[config.mk]
export PLATFORM = asap7
export DESIGN_NAME = seq_timing_ctrl
export DESIGN_NICKNAME = d
export VERILOG_FILES = /design/src/rtl/seq_timing_ctrl_pkg.sv /design/src/rtl/seq_timing_ctrl_onehot_dec.sv /design/src/rtl/seq_timing_ctrl.sv
export SDC_FILE = /design/constraint.sdc
export NUM_CORES = 1
export LEC_CHECK = 0
export BUFFER_PORTS_ARGS = -buffer_cell BUFx2_ASAP7_75t_R
export CAP_MARGIN = 20
export CELL_PAD_IN_SITES_DETAIL_PLACEMENT = 1
export CELL_PAD_IN_SITES_GLOBAL_PLACEMENT = 2
export CORE_MARGIN = 2
export CORE_UTILIZATION = 27
export CORNER = TC
export CTS_CLUSTER_DIAMETER = 5
export CTS_CLUSTER_SIZE = 24
export DETAILED_ROUTE_END_ITERATION = 7
export GPL_TIMING_DRIVEN = 0
export PLACE_DENSITY = 0.83
export SETUP_SLACK_MARGIN = 2.0
export SLEW_MARGIN = 25
export SYNTH_ARGS = -nofsm -noshare
export SYNTH_HDL_FRONTEND = slang
export SYNTH_SLANG_ARGS = --single-unit
[constraint.sdc]
# times in ps, capacitances in fF
create_clock -name clk -period 250 [get_ports clk]
set_input_delay 50 -clock clk [delete_from_list [all_inputs] [get_ports clk]]
set_output_delay 50 -clock clk [all_outputs]
set_load 1 [all_outputs]
[src/rtl/seq_timing_ctrl_pkg.sv]
// Shared constants for the control-path timing/decode front end:
// word sizes, named timing slots and named opcode decode lines.
package seq_timing_ctrl_pkg;

    localparam int SC_WIDTH  = 4;
    localparam int OPC_WIDTH = 3;
    localparam int WORD      = 16;

    localparam int T0  = 0;
    localparam int T1  = 1;
    localparam int T2  = 2;
    localparam int T3  = 3;
    localparam int T4  = 4;
    localparam int T5  = 5;
    localparam int T6  = 6;
    localparam int T7  = 7;
    localparam int T8  = 8;
    localparam int T9  = 9;
    localparam int T10 = 10;
    localparam int T11 = 11;
    localparam int T12 = 12;
    localparam int T13 = 13;
    localparam int T14 = 14;
    localparam int T15 = 15;

    // D7 covers both register-reference and I/O instructions
    localparam int D0 = 0;
    localparam int D1 = 1;
    localparam int D2 = 2;
    localparam int D3 = 3;
    localparam int D4 = 4;
    localparam int D5 = 5;
    localparam int D6 = 6;
    localparam int D7 = 7;

    typedef enum logic [OPC_WIDTH-1:0] {
        OP_AND    = 3'd0,
        OP_ADD    = 3'd1,
        OP_LDA    = 3'd2,
        OP_STA    = 3'd3,
        OP_BUN    = 3'd4,
        OP_BSA    = 3'd5,
        OP_ISZ    = 3'd6,
        OP_REG_IO = 3'd7
    } opcode_t;

endpackage

[src/rtl/seq_timing_ctrl_onehot_dec.sv]
// Generic N-to-2**N one-hot decoder with an enable that forces all lines low.
module onehot_dec #(
    parameter int N = 4
) (
    input  logic [N-1:0]      sel,
    input  logic              en,
    output logic [2**N-1:0]   y
);

    for (genvar gi = 0; gi < 2**N; gi++) begin : g_line
        assign y[gi] = en & (sel == N'(gi));
    end

endmodule

[src/rtl/seq_timing_ctrl.sv]
// Sequence counter, instruction register and I/R/S flags of the basic computer,
// with one-hot timing (T) and opcode (D) decode for the register control blocks.
module seq_timing_ctrl
    import seq_timing_ctrl_pkg::*;
#(
    parameter int SC_WIDTH  = seq_timing_ctrl_pkg::SC_WIDTH,
    parameter int OPC_WIDTH = seq_timing_ctrl_pkg::OPC_WIDTH,
    parameter int WORD      = seq_timing_ctrl_pkg::WORD
) (
    input  logic                     clk,
    input  logic                     RST,
    input  logic [WORD-1:0]          mem_data,
    input  logic                     SC_CLR,
    input  logic                     START,
    input  logic                     HLT,
    input  logic                     IEN,
    input  logic                     FGI,
    input  logic                     FGO,
    output logic [2**SC_WIDTH-1:0]   T,
    output logic [2**OPC_WIDTH-1:0]  D,
    output logic                     I,
    output logic                     R,
    output logic [WORD-1:0]          IR,
    output logic [SC_WIDTH-1:0]      SC,
    output logic                     S,
    output logic                     SC_WRAP
);

    logic [SC_WIDTH-1:0] sc_reg;
    logic [WORD-1:0]     ir_reg;
    logic                i_reg;
    logic                r_reg;
    logic                s_reg;
    logic                wrap_reg;

    logic                int_req;
    logic                int_done;

    onehot_dec #(.N(SC_WIDTH)) u_t_dec (
        .sel (sc_reg),
        .en  (s_reg),
        .y   (T)
    );

    // Opcode sits just below the indirect bit (IR[14:12] for a 16-bit word)
    onehot_dec #(.N(OPC_WIDTH)) u_d_dec (
        .sel (ir_reg[WORD-2 -: OPC_WIDTH]),
        .en  (1'b1),
        .y   (D)
    );

    // Interrupts are only taken outside the fetch/decode slots T0..T2
    assign int_req  = s_reg & ~T[T0] & ~T[T1] & ~T[T2] & IEN & (FGI | FGO);
    assign int_done = r_reg & T[T2];

    always_ff @(posedge clk) begin
        if (RST) begin
            sc_reg   <= '0;
            ir_reg   <= '0;
            i_reg    <= 1'b0;
            r_reg    <= 1'b0;
            s_reg    <= 1'b0;
            wrap_reg <= 1'b0;
        end else begin
            if (HLT) begin
                s_reg <= 1'b0;
            end else if (START) begin
                s_reg <= 1'b1;
            end

            if (HLT) begin
                sc_reg <= '0;
            end else if (s_reg) begin
                if (SC_CLR || int_done) begin
                    sc_reg <= '0;
                end else begin
                    sc_reg <= sc_reg + 1'b1;
                    if (&sc_reg) begin
                        wrap_reg <= 1'b1;
                    end
                end
            end

            if (~r_reg & T[T1]) begin
                ir_reg <= mem_data;
            end

            if (~r_reg & T[T2]) begin
                i_reg <= ir_reg[WORD-1];
            end

            if (int_done) begin
                r_reg <= 1'b0;
            end else if (int_req) begin
                r_reg <= 1'b1;
            end
        end
    end

    assign SC      = sc_reg;
    assign IR      = ir_reg;
    assign I       = i_reg;
    assign R       = r_reg;
    assign S       = s_reg;
    assign SC_WRAP = wrap_reg;

endmodule

==> run metrics, run 1 <==
status=finished with violations; failing checks=negative setup slack; # setup viols final=33; nets=~290; Initial DRC Count=22; cell mode on critical path=BUFx3; dpl hpwl=between 400 and 500 µm; reg2reg path depth=8; P_leak=~42 nW; critical path depth in cells=5; Fin Setup TNS=-624.2 ps; H-tree level count=1; CP delay by family, top=simple AND/OR/NAND/NOR gates; number of max-cap violations=0; WL final=621 µm; mean routed wirelength per cell=~1.9 µm; final worst slack=-35.59 ps; CP Data Required Time=roughly 200 ps; vias=between 1500 and 2000; crit share post-route=1.142; Synth Area per Inst=0.1194 µm²; Clock power frac=0.279; port buffer count=a little over 70; Max Buffers Root-to-Sink=2; clk root buf=BUFx2; Setup WS pre-CTS=10.26 ps; Psw=45.67 µW; CP arrival=about 240 ps; Core Region=between 60 and 70 µm²; f_max=~3500 MHz; Comb pwr share=0.103; DIE HEIGHT=around 12 µm; CTS tree=built; DR pass1 iterations=2; worst path cell trace=BUFx3 > OR3x2 > OR2x2 > NOR2x1 > BUFx3; Post-synth top cells=29 x INVx1, 24 x DFFHQNx1, 20 x NAND2x1; Setup Crit Path Kind=register to output pin; slew margin rel.=0.8193; Skew-Pair Late Insertion Delay=between 50 and 60 ps; Remaining DRCs=0; fillers=between 400 and 500; Worst Skew=about 3.2 ps; min Tclk post-route=approximately 290 ps; Area growth syn-to-layout=68.74%; worst-path fanout max=3; critical path capture point type=output pin; starting density of the core=0.2802; WP buf/inv=2; Die Area=152.1 µm²; P_int=between 100 and 150 µW; top area cells in the synthesized netlist=DFFHQNx1 37%, OA211x2 12%, NAND2x1 9.3%; share of flip-flops with an asynchronous set or reset=0; top-area cell type share of the netlist area=0.3733; CTS buffer count=3; sequential cell fraction of total power=0.618; Clock Sink Count=24; Clock transition at path regs=approximately 42 ps; Synth Warn #=1; Placement Rows=30; area leader, netlist=DFFHQNx1; share of cells above drive strength 1=0.6654; GRT Util Overall=0.04811; die width=12.33 µm; synthesized flop and latch total=24; first-pass GRT wire length=around 930 µm; PwrDens=roughly 5800 nW/µm²; Worst setup SP type=register; synthesized net count=approximately 180; Syn Inst Count=between 150 and 200; Final Hold Violating Endpoints=0; synth unique cells=24; maximum VDD drop=0.001975 V; Worst Tran Pin Value=approximately 58 ps; FF-to-FF setup slack=-16 ps; hold path depth=2; count leader, synth=INVx1; # diodes=0; largest net degree at the start of global routing=15; GRT overflow=0; top-level I/O count=just over 70; post-synthesis sequential area ratio=0.3733; Core Util, Final=0.4728; Slew Viols, Final=0; Crit-path slowest cell=DFFHQNx1; Post-Syn Area=between 15 and 20 µm²; RSZ-0062 raised after global routing=yes; number of global-route vias before repair=around 1800; Final Wtd Congestion=about 0.55; Switching Share=0.2479; DRT antenna net count=0; Hold Crit Class=primary input to register; most common flop cell mapped by yosys=DFFHQNx1; Vias/cell=about 5.5; Max stage delay on crit path=65 ps
-- worst paths after layout --
check,start,end
setup / recovery,SC[0]$_SDFFE_PP0P_,T[15]
setup reg to reg,SC[3]$_SDFFE_PP0P_,IR[11]$_SDFFE_PP0P_
hold reg to reg,SC_WRAP$_SDFFE_PP0P_,SC_WRAP$_SDFFE_PP0P_
hold / removal,RST,SC_WRAP$_SDFFE_PP0P_
-- placed cells by master, fill, tap and decap left out, types with 3 or more instances in the layout --
cell	n
DFFHQNx1	23
BUFx2	50
NOR2x2	5
NAND2x2	14
OR5x1	3
OA21x2	6
AND4x1	4
BUFx3	50
INVx1	23
BUFx4f	3
OA211x2	19
NAND2x1	6
NOR2x1	4
BUFx6f	13
INVx2	5
OR3x1	5
BUFx12f	3
AND3x1	13
-- per-layer routing --
metal,global-route usage,routed length (µm)
M2,0.09300,222
M3,0.09481,286
M4,0.01894,54
M5,0.02885,56
M6,0,0
M7,0,0
-- power by group through the flow --
stage                     combinational, mW  sequential, mW  clock (mW)
after floorplan                     0.00606           0.119           0
after global placement               0.0147           0.119           0
after detailed placement             0.0147           0.119           0
after CTS                            0.0183           0.114      0.0528
after global routing                 0.0199           0.114      0.0556
final                                0.0190           0.114      0.0514
-- stage by stage --
step	instance area (µm²)	cells	hold slack [ps]	total power [mW]
floorplan	18.75	157	44.71	0.1251
detailed placement	25.68	288	54.61	0.1339
global route	31.64	326	3.100	0.1894
finish	31.64	326	4.076	0.1842
global placement	25.68	288	52.95	0.1338
CTS	29.13	315	3.291	0.1848
-- repair_timing --
| item | 4_1_cts | 5_1_grt |
|---|---|---|
| gates cloned | 0 | 1 |
| gates resized for setup | 44 | 35 |
| setup endpoints to repair | 24 | 40 |
| pin swaps | 15 | 18 |
| hold buffers | 0 | 0 |
| setup buffers | 23 | 10 |
-- sequential cells by signal (all words and copies together) (netlist names) --
signal	count
R	1
I	1
SC	4
S	1
IR	16
SC_WRAP	1
-- final cells by class --
type	instances	area, µm²	share of cell area
clock buffer	3	0.2187	0.006912
inverter	31	1.545	0.04885
timing repair buffer	105	9.215	0.2912
buffer	11	1.618	0.05115
clock inverter	1	0.07290	0.002304
tap	60	1.750	0.05530
multi-input combinational	91	10.21	0.3226
sequential	24	7.013	0.2217
-- cell families (layout without fill, tap and decap cells) --
family,Yosys count,after routing,synth area share
xor gates and xnor gates,1,1,0.009331
and+or+nand+nor,61,61,0.2963
AOI/OAI and AO/OA,29,29,0.1757
DFF,24,24,0.3733
buffers and inverters,42,151,0.1454
Power figures use the tool's default switching activity.
==> run 2: changes to the inputs <==
==> constraint.sdc (replaced) <==
# times in ps, capacitances in fF
create_clock -name clk -period 300 [get_ports clk]
set_input_delay 60 -clock clk [delete_from_list [all_inputs] [get_ports clk]]
set_output_delay 60 -clock clk [all_outputs]
set_load 1 [all_outputs]
==> run 2 against run 1 <==
Effect of this change: the run now ends clean; clock-buffer cell count stayed put; routed wire length is 8.7% lower; clock power is 17% lower; critical endpoint is now T[14].
==> run metrics, run 2 (same netlist as run 1, synthesis figures left out) <==
min Tclk post-route=294.8 ps; worst path cell trace=BUFx6f > OR3x1 > OR3x1 > INVx1 > BUFx3 (was BUFx3 > OR3x2 > OR2x2 > NOR2x1 > BUFx3); Core Region=66.92 µm² (unchanged); grt M2 use=0.08838 (was 0.09300); GRT overflow=0 (unchanged); cell mode on critical path=OR3x1 (was BUFx3); Vias/cell=5.638 (was 5.534); Final Wtd Congestion=0.5457 (unchanged); Clock Sink Count=24 (unchanged); worst-path fanout max=4 (was 3); CP Data Required Time=240 ps (was 200 ps); GRT Util Overall=0.04528 (was 0.04811); Die Area=152.1 µm² (unchanged); most frequent cells in the layout=72 x BUFx2, 28 x INVx1, 24 x DFFHQNx1 (was 50 x BUFx3, 50 x BUFx2, 23 x DFFHQNx1, 23 x INVx1, 19 x OA211x2); DIE HEIGHT=12.33 µm (unchanged); GR Layer Usage M4=0.01867 (was 0.01894); dpl hpwl=456.6 µm (unchanged); largest net degree at the start of global routing=15 (unchanged); mean routed wirelength per cell=1.884 µm (was 1.905 µm); Final Hold Violating Endpoints=0 (unchanged); CTS tree=built (unchanged); number of global-route vias before repair=1777 (was 1838); DRT antenna net count=0 (unchanged); CP arrival=235 ps (was 236 ps); gr busiest metal=M2 (was M3); port buffer count=71 (unchanged); cell area after layout=27.09 µm² (was 31.64 µm²); Initial DRC Count=26 (was 22); number of max-cap violations=0 (unchanged); Setup WS pre-CTS=50.26 ps (was 10.26 ps); DP Area=25.68 µm² (unchanged); share of cells above drive strength 1=0.5270 (was 0.6654); routed wl M4=50 µm (was 54 µm); DR WL M3=246 µm (was 286 µm); H-tree level count=1 (unchanged); # diodes=0 (unchanged); Max Buffers Root-to-Sink=2 (unchanged); die width=12.33 µm (unchanged); Clock transition at path regs=42 ps (about the same); Skew-Pair Late Insertion Delay=50 ps (about the same); PwrDens=5557 nW/µm² (was 5822 nW/µm²); P_leak=30.97 nW (was 42.16 nW); M3 Use GR=0.08719 (was 0.09481); fillers=458 (was 475); Worst Tran Pin Value=59.64 ps (was 57.84 ps); Setup Crit Path Kind=register to output pin (unchanged); Placement Rows=30 (unchanged); Crit-path slowest cell=DFFHQNx1 (unchanged); nets=266 (was 291); Max stage delay on crit path=71 ps (was 65 ps); max reg flops=16 (unchanged); M2 Wirelength=214 µm (was 222 µm); WL final=567 µm (was 621 µm); slew margin rel.=0.8136 (was 0.8193); status=finished clean (was finished with violations); Area growth syn-to-layout=44.48% (was 68.74%); WP buf/inv=3 (was 2); CTS buffer count=3 (unchanged); Tot Pwr=150.5 µW (was 184.2 µW); Slew Viols, Final=0 (unchanged); leading cell type in the layout, fill and taps excluded=BUFx2; f_max=roughly 3400 MHz; DR pass1 iterations=2 (unchanged); critical path capture point type=output pin (unchanged); crit share post-route=0.9828; Hold Crit Class=primary input to register (unchanged); top-level I/O count=72 (unchanged); maximum VDD drop=0.001589 V (was 0.001975 V); clk root buf=BUFx2 (unchanged); starting density of the core=0.2802 (unchanged); CP delay by family, top=flip-flops (was simple AND/OR/NAND/NOR gates); Remaining DRCs=0 (unchanged); Worst Skew=2.503 ps (was 3.183 ps); first-pass GRT wire length=879 µm (was 928 µm); RSZ-0062 raised after global routing=yes (unchanged); # setup viols final=0 (was 33); Worst setup SP type=register (unchanged); final worst slack=5.169 ps (was -35.59 ps); vias=1697 (was 1804)
==> run 2: cell types whose count changed in the layout (fill, tap and decap cells not counted), moves of 10 or more <==
| cell | previous run | this run |
|---|---|---|
| BUFx3 | 50 | 16 |
| BUFx2 | 50 | 72 |
| BUFx6f | 13 | 3 |
| NAND2x1 | 6 | 20 |
| NAND2x2 | 14 | 0 |
==> run 2: worst paths after layout <==
check | from | endpoint | slack (ps) | depth (start not counted)
max | SC[3]$_SDFFE_PP0P_ | T[14] | 5 | 5
min | RST | SC_WRAP$_SDFFE_PP0P_ | 15 | 2
max reg2reg | SC[3]$_SDFFE_PP0P_ | IR[13]$_SDFFE_PP0P_ | 54 | 6
min reg2reg | SC_WRAP$_SDFFE_PP0P_ | SC_WRAP$_SDFFE_PP0P_ | 52 | 1
==> run 2: per-layer routing <==
metal,vias up,part of all wire
M7,-,0
M6,0,0
M5,0,0.097
M4,52,0.088
M3,97,0.43
M2,857,0.38
M1,691,-
==> run 2: what timing repair did <==
| action | 4_1_cts | 5_1_grt |
|---|---|---|
| setup buffers | 9 | 0 |
| hold buffers | 0 | 0 |
| setup endpoints to repair | 12 | 13 |
| pin swaps | 3 | 3 |
| gates resized for setup | 9 | 5 |
==> run 2: power by group <==
group	total [mW]	switching, mW	internal (mW)
Sequential	0.0947	0.000350	0.0944
Clock	0.0427	0.0309	0.0119
Combinational	0.0131	0.00578	0.00728
==> run 2: through the flow <==
| stage | cells | utilization | hold WS, ps | TNS, ps |
|---|---|---|---|---|
| 6_report | 301 | 0.4048 | 14.52 | 0 |
| 3_5_place_dp | 288 | 0.3837 | 54.61 | 0 |
| 4_1_cts | 301 | 0.4031 | 13.29 | 0 |
| 5_1_grt | 301 | 0.4048 | 12.48 | -12.76 |
| 2_1_floorplan | 157 | - | 50.97 | 0 |
| 3_3_place_gp | 288 | 0.3837 | 52.95 | 0 |
==> run 2: area by class of cell <==
type | instances | area [µm²] | area share
multi-input cells | 91 | 9.098 | 0.3358
flip-flops and latches | 24 | 6.998 | 0.2583
repair buffers | 80 | 6.022 | 0.2223
well taps | 60 | 1.750 | 0.06459
plain buffers | 11 | 1.487 | 0.05490
inverters | 31 | 1.443 | 0.05328
clock buffers | 3 | 0.2187 | 0.008073
clock inverters | 1 | 0.07290 | 0.002691
==> run 3: changes to the inputs <==
--- a/config.mk
+++ b/config.mk
@@ -10,13 +10,14 @@
 export CELL_PAD_IN_SITES_DETAIL_PLACEMENT = 1
 export CELL_PAD_IN_SITES_GLOBAL_PLACEMENT = 2
 export CORE_MARGIN = 2
-export CORE_UTILIZATION = 27
+export CORE_UTILIZATION = 28
 export CORNER = TC
+export CTS_BUF_LIST = BUFx2_ASAP7_75t_R
 export CTS_CLUSTER_DIAMETER = 5
 export CTS_CLUSTER_SIZE = 24
 export DETAILED_ROUTE_END_ITERATION = 7
 export GPL_TIMING_DRIVEN = 0
-export PLACE_DENSITY = 0.83
+export PLACE_DENSITY = 0.86
 export SETUP_SLACK_MARGIN = 2.0
 export SLEW_MARGIN = 25
 export SYNTH_ARGS = -nofsm -noshare
==> run 3 against run 2 <==
Effect of this change: the run now ends with negative setup slack unresolved; sequential share of layout area grew 0.098 points; hold slack lost 0.071 ps; flip-flop and latch count is the same; non-clock buffer count is the same; global-route usage shrank 0.062 points; total power shrank 0.32%; maximum frequency shrank 2.1%; via count shrank 1.8%; largest cell class unchanged; highest routed layer unchanged.
==> run metrics, run 3 (same netlist as run 1, synthesis figures left out) <==
sequential cell fraction of total power=0.632 (was 0.629); maximum VDD drop=0.001659 V (was 0.001589 V); CP Data Required Time=240 ps (about the same); largest net degree at the start of global routing=15 (unchanged); Final Hold Violating Endpoints=0 (unchanged); Final Wtd Congestion=0.5177 (was 0.5457); min Tclk post-route=301.1 ps (was 294.8 ps); Slew Viols, Final=0 (unchanged); mean routed wirelength per cell=1.870 µm (was 1.884 µm); worst path cell trace=BUFx6f > OR3x1 > OR3x1 > INVx1 > BUFx3 (unchanged); PwrDens=5560 nW/µm² (was 5557 nW/µm²); Setup WS pre-CTS=47.68 ps (was 50.26 ps); first-pass GRT wire length=852 µm (was 879 µm); GRT overflow=0 (unchanged); Psw=36.62 µW (was 36.99 µW); final worst slack=-1.067 ps (was 5.169 ps); Worst Skew=3.043 ps (was 2.503 ps); max reg flops=16 (unchanged); H-tree level count=1 (unchanged); critical path capture point type=output pin (unchanged); slew margin rel.=0.8192 (was 0.8136); Hold Crit Class=primary input to register (unchanged); f_max=3322 MHz (was 3392 MHz); Remaining DRCs=0 (unchanged); Core Util, Final=0.4255 (was 0.4048); Hold Buf Count CTS=0 (unchanged); Core Region=63.42 µm² (was 66.92 µm²); status=finished with violations (was finished clean); Placement Rows=29 (was 30); worst-path fanout max=6 (was 4); Max stage delay on crit path=75 ps (was 71 ps); Clock Sink Count=24 (unchanged); Clock power frac=0.283 (was 0.284); cell mode on critical path=OR3x1 (unchanged); CTS tree=built (unchanged); P_int=113.4 µW (was 113.5 µW); number of global-route vias before repair=1651 (was 1777); Skew-Pair Late Insertion Delay=49 ps (was 50 ps); Area growth syn-to-layout=43.93% (was 44.48%); Worst Tran Pin Value=57.86 ps (was 59.64 ps); failing checks=negative setup slack; dpl hpwl=453 µm (was 456.6 µm); die width=12.18 µm (was 12.33 µm); # diodes=0 (unchanged); Worst setup SP type=register (unchanged); starting density of the core=0.2956 (was 0.2802); DIE HEIGHT=12.18 µm (was 12.33 µm); DR pass1 iterations=2 (unchanged); P_leak=30.72 nW (was 30.97 nW); DRT antenna net count=0 (unchanged); leading cell type in the layout, fill and taps excluded=BUFx2 (unchanged); Comb pwr share=0.085 (was 0.087); fillers=476 (was 458); clk root buf=BUFx2 (unchanged); RSZ-0062 raised after global routing=yes (unchanged); Die Area=148.4 µm² (was 152.1 µm²); crit share post-route=1.004 (was 0.9828); port buffer count=71 (unchanged); Setup Crit Path Kind=register to output pin (unchanged); # setup viols final=2 (was 0); number of max-cap violations=0 (unchanged); Crit-path slowest cell=DFFHQNx1 (unchanged); top-level I/O count=72 (unchanged); Max Buffers Root-to-Sink=2 (unchanged); Clock transition at path regs=42 ps (about the same); WL final=559 µm (was 567 µm); CTS buffer count=3 (unchanged); most frequent cells in the layout=75 x BUFx2, 28 x INVx1, 24 x DFFHQNx1 (was 72 x BUFx2, 28 x INVx1, 24 x DFFHQNx1); nets=266 (unchanged); Vias/cell=5.575 (was 5.638); Initial DRC Count=30 (was 26); CP arrival=241 ps (was 235 ps); GRT Util Overall=0.04466 (was 0.04528); Switching Share=0.2440 (was 0.2457); vias=1667 (was 1697); share of cells above drive strength 1=0.5311 (was 0.5270)
## run 3: cell types whose count changed in the layout (fill, tap and decap cells not counted)
cell / previous run / this run
AND2x2: 0 / 1
AND2x4: 1 / 0
BUFx2: 72 / 75
BUFx3: 16 / 13
NAND2x1: 20 / 19
NAND2x2: 0 / 1
## run 3: critical path: cells and delay by family, from the launching register on
family                 cells  cell delay, ps
buffers and inverters      3              56
flip-flops                 1              75
AND/OR/NAND/NOR            2              60
## run 3: repair_timing
action                                  CTS  global route
pin swaps                                 3             2
setup buffers                             6             3
gates resized for setup                  11             1
endpoints found under the setup margin   12            11
## run 3: final cells by class
cell class	count	area [µm²]	area share
Clock buffer	3	0.2187	0.008104
Tap cell	58	1.691	0.06267
Clock inverter	1	0.07290	0.002701
Inverter	31	1.443	0.05348
Multi-Input combinational cell	91	9.098	0.3371
Buffer	11	1.473	0.05457
Sequential cell	24	6.998	0.2593
Timing Repair Buffer	80	5.992	0.2220
## run 3: worst paths after layout
kind / startpoint / slack (ps) / cells past startpoint / endpoint
setup / recovery: SC[2]$_SDFFE_PP0P_ / -1 / 5 / T[14]
hold / removal: RST / 14 / 2 / SC_WRAP$_SDFFE_PP0P_
setup reg to reg: SC[3]$_SDFFE_PP0P_ / 29 / 8 / IR[14]$_SDFFE_PP0P_
hold reg to reg: SC_WRAP$_SDFFE_PP0P_ / 52 / 1 / SC_WRAP$_SDFFE_PP0P_
## run 3: per-stage QoR
stage | instances | instance area, µm² | setup TNS, ps | hold slack (ps) | power, mW
after global placement | 286 | 25.62 | 0 | 53.26 | 0.1114
final | 299 | 26.99 | -1.406 | 14.45 | 0.1500
after global routing | 299 | 26.99 | -50.94 | 13.87 | 0.1543
after detailed placement | 286 | 25.62 | 0 | 54.18 | 0.1115
after floorplan | 157 | 18.75 | 0 | 50.97 | 0.1043
after CTS | 296 | 26.71 | -8.083 | 12.26 | 0.1518
## run 3: power by group through the flow
| stage | logic, mW | clock network (mW) | registers, mW |
|---|---|---|---|
| 2_1_floorplan | 0.00506 | 0 | 0.0992 |
| 3_3_place_gp | 0.0121 | 0 | 0.0993 |
| 3_5_place_dp | 0.0123 | 0 | 0.0993 |
| 4_1_cts | 0.0129 | 0.0440 | 0.0949 |
| 5_1_grt | 0.0136 | 0.0459 | 0.0949 |
| 6_report | 0.0128 | 0.0424 | 0.0949 |
## run 3: layer usage
metal,up-vias,global-route usage,wire [µm]
M2,844,0.09225,226
M3,89,0.07965,228
M6,0,0,0
M4,44,0.01859,46
M7,-,0,0
M5,0,0.02998,58
M1,690,-,-
